## src/rtl/gpio_pkg.sv

```systemverilog
// Register address map shared by the GPIO output and input ports.
package gpio_pkg;

    localparam logic [3:0] GPIO_OUT_DATA   = 4'h0;

    localparam logic [3:0] GPIO_IN_DATA    = 4'h0;
    localparam logic [3:0] GPIO_IN_RISE_EN = 4'h1;
    localparam logic [3:0] GPIO_IN_FALL_EN = 4'h2;
    localparam logic [3:0] GPIO_IN_FLAGS   = 4'h3;
    localparam logic [3:0] GPIO_IN_IRQ_EN  = 4'h4;

endpackage

```

## src/rtl/gpio_debounce.sv

```systemverilog
// One pin: synchronizer chain, stable-cycle counter and filtered level F.
// 'changed' is high on the edge where F is about to take a new value.
module gpio_debounce #(
    parameter int SYNC_STAGES     = 2,
    parameter int DEBOUNCE_CYCLES = 0
) (
    input  logic clock,
    input  logic reset,
    input  logic pin,
    input  logic prime,
    output logic level,
    output logic changed
);

    localparam int D  = (DEBOUNCE_CYCLES > 1) ? DEBOUNCE_CYCLES : 1;
    localparam int CW = (D > 1) ? $clog2(D) : 1;

    logic [SYNC_STAGES-1:0] sync;
    logic [CW-1:0]          count;
    logic                   s;
    logic                   settle;

    assign s       = sync[SYNC_STAGES-1];
    assign settle  = (s != level) && (count == CW'(D - 1));
    assign changed = settle & ~prime;

    always_ff @(posedge clock) begin
        if (reset) begin
            sync  <= '0;
            count <= '0;
            level <= 1'b0;
        end else begin
            sync <= {sync[SYNC_STAGES-2:0], pin};
            if (prime) begin
                // Load the value S takes on this edge so F already equals S
                // when priming ends; a pin high through reset never looks like a rise.
                level <= sync[SYNC_STAGES-2];
                count <= '0;
            end else if (s == level) begin
                count <= '0;
            end else if (settle) begin
                level <= s;
                count <= '0;
            end else begin
                count <= count + CW'(1);
            end
        end
    end

endmodule

```

## src/rtl/gpio_input.sv

```systemverilog
// Input GPIO port: filtered pin levels, sticky edge flags with enables,
// and one level interrupt. Register reads are combinational.
module gpio_input
    import gpio_pkg::*;
#(
    parameter int WIDTH           = 8,
    parameter int SYNC_STAGES     = 2,
    parameter int DEBOUNCE_CYCLES = 0
) (
    input  logic             i_clock,
    input  logic             i_reset,
    input  logic [WIDTH-1:0] i_phyPINS,
    input  logic [3:0]       i_addr,
    input  logic             i_wrEnable,
    input  logic [WIDTH-1:0] i_wrData,
    output logic [WIDTH-1:0] o_rdData,
    output logic             o_irq
);

    localparam int PW = $clog2(SYNC_STAGES + 1);

    logic [PW-1:0]    prime_cnt;
    logic             prime;
    logic [WIDTH-1:0] level;
    logic [WIDTH-1:0] changed;
    logic [WIDTH-1:0] rise;
    logic [WIDTH-1:0] fall;
    logic [WIDTH-1:0] clear;
    logic [WIDTH-1:0] rise_en;
    logic [WIDTH-1:0] fall_en;
    logic [WIDTH-1:0] flags;
    logic [WIDTH-1:0] irq_en;

    assign prime = (prime_cnt != PW'(SYNC_STAGES));

    for (genvar i = 0; i < WIDTH; i++) begin : g_pin
        gpio_debounce #(
            .SYNC_STAGES    (SYNC_STAGES),
            .DEBOUNCE_CYCLES(DEBOUNCE_CYCLES)
        ) u_debounce (
            .clock  (i_clock),
            .reset  (i_reset),
            .pin    (i_phyPINS[i]),
            .prime  (prime),
            .level  (level[i]),
            .changed(changed[i])
        );
    end

    assign rise  = ~level & changed;
    assign fall  =  level & changed;
    assign clear = (i_wrEnable && i_addr == GPIO_IN_FLAGS) ? i_wrData : '0;
    assign o_irq = |(flags & irq_en);

    always_ff @(posedge i_clock) begin
        if (i_reset) begin
            prime_cnt <= '0;
            rise_en   <= '0;
            fall_en   <= '0;
            flags     <= '0;
            irq_en    <= '0;
        end else begin
            if (prime) prime_cnt <= prime_cnt + PW'(1);
            if (i_wrEnable) begin
                case (i_addr)
                    GPIO_IN_RISE_EN: rise_en <= i_wrData;
                    GPIO_IN_FALL_EN: fall_en <= i_wrData;
                    GPIO_IN_IRQ_EN:  irq_en  <= i_wrData;
                    default: ;
                endcase
            end
            // A new event on the same edge as a W1C keeps the flag set.
            flags <= (flags & ~clear) | (rise & rise_en) | (fall & fall_en);
        end
    end

    always_comb begin
        o_rdData = '0;
        case (i_addr)
            GPIO_IN_DATA:    o_rdData = level;
            GPIO_IN_RISE_EN: o_rdData = rise_en;
            GPIO_IN_FALL_EN: o_rdData = fall_en;
            GPIO_IN_FLAGS:   o_rdData = flags;
            GPIO_IN_IRQ_EN:  o_rdData = irq_en;
            default:         o_rdData = '0;
        endcase
    end

endmodule

```

## config.mk

```make
export PLATFORM = ihp-sg13g2
export DESIGN_NAME = gpio_input
export DESIGN_NICKNAME = d
export VERILOG_FILES = /design/src/rtl/gpio_pkg.sv /design/src/rtl/gpio_debounce.sv /design/src/rtl/gpio_input.sv
export SDC_FILE = /design/constraint.sdc
export NUM_CORES = 1
export LEC_CHECK = 0
export ABC_CLOCK_PERIOD_IN_PS = 900
export BUFFER_PORTS_ARGS = -buffer_cell sg13g2_buf_4
export CORE_UTILIZATION = 56
export CTS_CLUSTER_DIAMETER = 30
export DETAILED_ROUTE_END_ITERATION = 8
export GPL_ROUTABILITY_DRIVEN = 0
export PLACE_DENSITY_LB_ADDON = 0.1
export SYNTH_ARGS = -nofsm -noshare
export SYNTH_HDL_FRONTEND = slang
export SYNTH_SLANG_ARGS = --single-unit
```

## constraint.sdc

```tcl
create_clock -name i_clock -period 0.9 [get_ports i_clock]
set_input_delay 0.18 -clock i_clock [delete_from_list [all_inputs] [get_ports i_clock]]
set_output_delay 0.18 -clock i_clock [all_outputs]
set_load 0.01 [all_outputs]
```

==> impl_metrics.json <==
{
  "status": "finished with violations",
  "violations": "fanout limit, setup timing",
  "drt_wl_total_um": 10500,
  "drive_above_1_share": 0.217,
  "hold_path_startpoint": "i_wrData[5]",
  "cts_tree": "done",
  "synth_ff_type": "dfrbpq_1",
  "timing.fmax_mhz": 910,
  "drv_fanout": 1,
  "yosysWarnings": 1,
  "first_global_vias": 2680,
  "combPwrFrac": 0.067,
  "grt_pass1_wl_um": 16700,
  "dp_hpwl_um": 7330,
  "netlist_instances": 315,
  "finalSetupViolations": 9,
  "numPlacedInstances": 436,
  "switchingPower_w": 0.00110,
  "worstPathRequired_ns": 0.72,
  "synth.distinct_cells": 27,
  "slew-limit-headroom": 0.924,
  "grt_max_degree": 17,
  "track_usage": 0.0803,
  "multiInputGateArea_mm2": 0.00239,
  "die_h_um": 137,
  "slowest_delay_ns": 0.19,
  "tapCellCount": 0,
  "clkLatencyLatePin_ns": 0.33,
  "cap_viol_max_count": 0,
  "seq_area_frac_synth": 0.553,
  "placementRows": 26,
  "reg2reg_depth": 5,
  "setup_slack_ns": -0.198,
  "rsz0062_at_grt": "yes",
  "synthTopCellsByCount": "dfrbpq_1 (66), nand2_1 (48), nor2b_1 (40)",
  "hold_viol_final": 0,
  "holdCritPathClass": "in2reg",
  "criticalPathCategory": "reg2out",
  "crit_buf_inv": 1,
  "core_mm2": 0.0100,
  "cp_max_fo": 3,
  "power.density_mw_per_mm2": 856,
  "grt-ovfl-total": 0,
  "cts_sinks": 66,
  "ys_seq_elements": 66,
  "hold_depth": 3,
  "finalPower_w": 0.00682,
  "ys_top_cells_by_area": "dfrbpq_1 (55%), mux2_1 (9.9%), nor2b_1 (6.2%)",
  "p_leak_nw": 183,
  "drt_iter0_drc": 152,
  "p_int_w": 0.00572,
  "clkTransAtPathRegs_ns": 0.03,
  "root_buffer": "buf_4",
  "syn-cell-area_mm2": 0.00585,
  "synth.avg_cell_area_um2": 18.6,
  "vias": 2603,
  "fin_skew_ns": 0.00516,
  "drtAntennaViolNets": 0,
  "yosysTopAreaCell": "dfrbpq_1",
  "postLayoutCellArea_mm2": 0.00796,
  "synth_top_area_share": 0.553,
  "die-area_mm2": 0.0188,
  "arrival_ns": 0.92,
  "r2r_start": "prime_cnt[1]$_SDFFE_PP0P_",
  "pwr-share-seq": 0.605,
  "synth.most_common_cell": "dfrbpq_1",
  "io_pins": 32,
  "cp_cell_sequence": "mux2_1 > a22oi_1 > nand2_1 > buf_4",
  "clk_path_buf_depth": 2,
  "crit_family": "flip-flops",
  "area_growth_pct": 36.1,
  "switching_share": 0.161,
  "crit_path_top_delay_cell": "dfrbpq_2",
  "initial_core_util": 0.585,
  "stdcell_count": 506,
  "vias_per_cell": 5.14,
  "cts_buffers": 17,
  "drc": 0,
  "power_frac_clock": 0.328,
  "seq_area_mm2": 0.00329,
  "avgRoutedWirePerCell_um": 20.8,
  "min_period_over_period": 1.22,
  "worstMarginPinSlew_ns": 0.189,
  "n_antenna_cell": 0,
  "worstSetupStartpointType": "flip-flop",
  "drv_slew": 0,
  "final_nets": 517,
  "antenna_found_initial": 0,
  "min_period_ns": 1.10,
  "nFillCells": 422,
  "io_buffers": 31,
  "die_w_um": 137,
  "r2r-end": "flags[2]$_SDFF_PP0_",
  "hold_end": "rise_en[5]$_SDFFE_PP0P_",
  "placed_cell_area_mm2": 0.00702,
  "cp-end-kind": "output pin",
  "fin_setup_tns_ns": -1.48,
  "drtPass1Iterations": 4,
  "rrSetupSlack_ns": 0.06,
  "irDropWorstVdd_mv": 6.24,
  "htreeDepth": 4
}
==> area by class of cell <==
cell class | instances | share of cell area
clock inverter | 14 | 0.00958
inverter | 2 | 0.00137
sequential | 66 | 0.413
clock buffer | 17 | 0.0492
timing repair buffer | 103 | 0.159
tie | 74 | 0.0675
multi-input combinational | 230 | 0.300
==> worst max-delay path by stage <==
stage | from | to | slack, ns | cells after the start
after floorplan | i_addr[0] | o_rdData[0] | 0.003 | 5
after global placement | i_addr[0] | o_rdData[0] | -0.08 | 6
after detailed placement | i_addr[0] | o_rdData[0] | -0.08 | 6
after CTS | flags[2]$_SDFF_PP0_ | o_irq | -0.20 | 3
after global routing | g_pin[3].u_debounce.level$_SDFFE_PP0P_ | o_rdData[3] | -0.29 | 4
final | flags[3]$_SDFF_PP0_ | o_rdData[3] | -0.20 | 4
==> per-stage QoR <==
stage | hold WS [ns] | setup WS [ns] | util
global placement | 0.260 | -0.0805 | 0.702
finish | 0.0332 | -0.198 | 0.796
CTS | 0.00131 | -0.201 | 0.782
detailed placement | 0.263 | -0.0779 | 0.702
global route | 0.00338 | -0.289 | 0.796
floorplan | 0.258 | 0.00325 | -
==> worst reg2reg max path: cells and delay by family (launching register included) <==
kind,cells,stage delay (ns)
flip-flops,1,0.20
buffers and inverters,1,0.09
AND/OR/NAND/NOR,4,0.44
==> per-layer routing <==
metal / track usage / up-vias / routed length (um)
Metal1: - / 1428 / -
Metal2: 0.207 / 1103 / 5560
Metal3: 0.124 / 72 / 4480
Metal4: 0 / 0 / 501
Metal5: 0 / - / 0
==> sequential cells by signal, indices dropped and copies added, names as in the netlist <==
signal / cells
g_pin.u_debounce.count: 8
prime_cnt: 2
rise_en: 8
fall_en: 8
flags: 8
irq_en: 8
g_pin.u_debounce.sync: 16
g_pin.u_debounce.level: 8
==> repair_timing <==
action	4_1_cts	5_1_grt
endpoints found under the setup margin	11	19
hold endpoints to repair	10	4
gates resized for setup	24	9
hold buffers	8	4
setup buffers	20	7
pin swaps	17	15
==> cells in the final DEF, fill, tap and decap left out, drive strengths merged <==
master       netlist  routed
nor4               3       3
dlygate4sd3        0      12
or4                2       2
nor3              18      18
nand2b            12      12
dfrbpq            66      66
mux2              32      32
a21oi             25      25
inv                2      16
and2               1       1
a22oi             20      20
nand4              2       2
tiehi              1      66
nor2b             41      41
nor2              17      17
or2                8       8
buf               15     108
tielo              1       8
and4               1       1
nand2             48      48
==> cell families after synthesis <==
kind of cell           after synthesis  synth area share
AND/OR/NAND/NOR                    153             0.231
flip-flops                          66             0.553
AO/OA/AOI/OAI                       45            0.0759
multiplexers                        32            0.0993
buffers and inverters               17            0.0379
other                                2           0.00248
==> power by group through the flow <==
stage	sequential, W	clock [W]	combinational [W]
after floorplan	0.00414	0	0.000247
final	0.00412	0.00223	0.000457
after CTS	0.00412	0.00226	0.000434
after detailed placement	0.00415	0	0.000387
after global routing	0.00413	0.00244	0.000503
after global placement	0.00415	0	0.000381
Power figures use the tool's default switching activity.
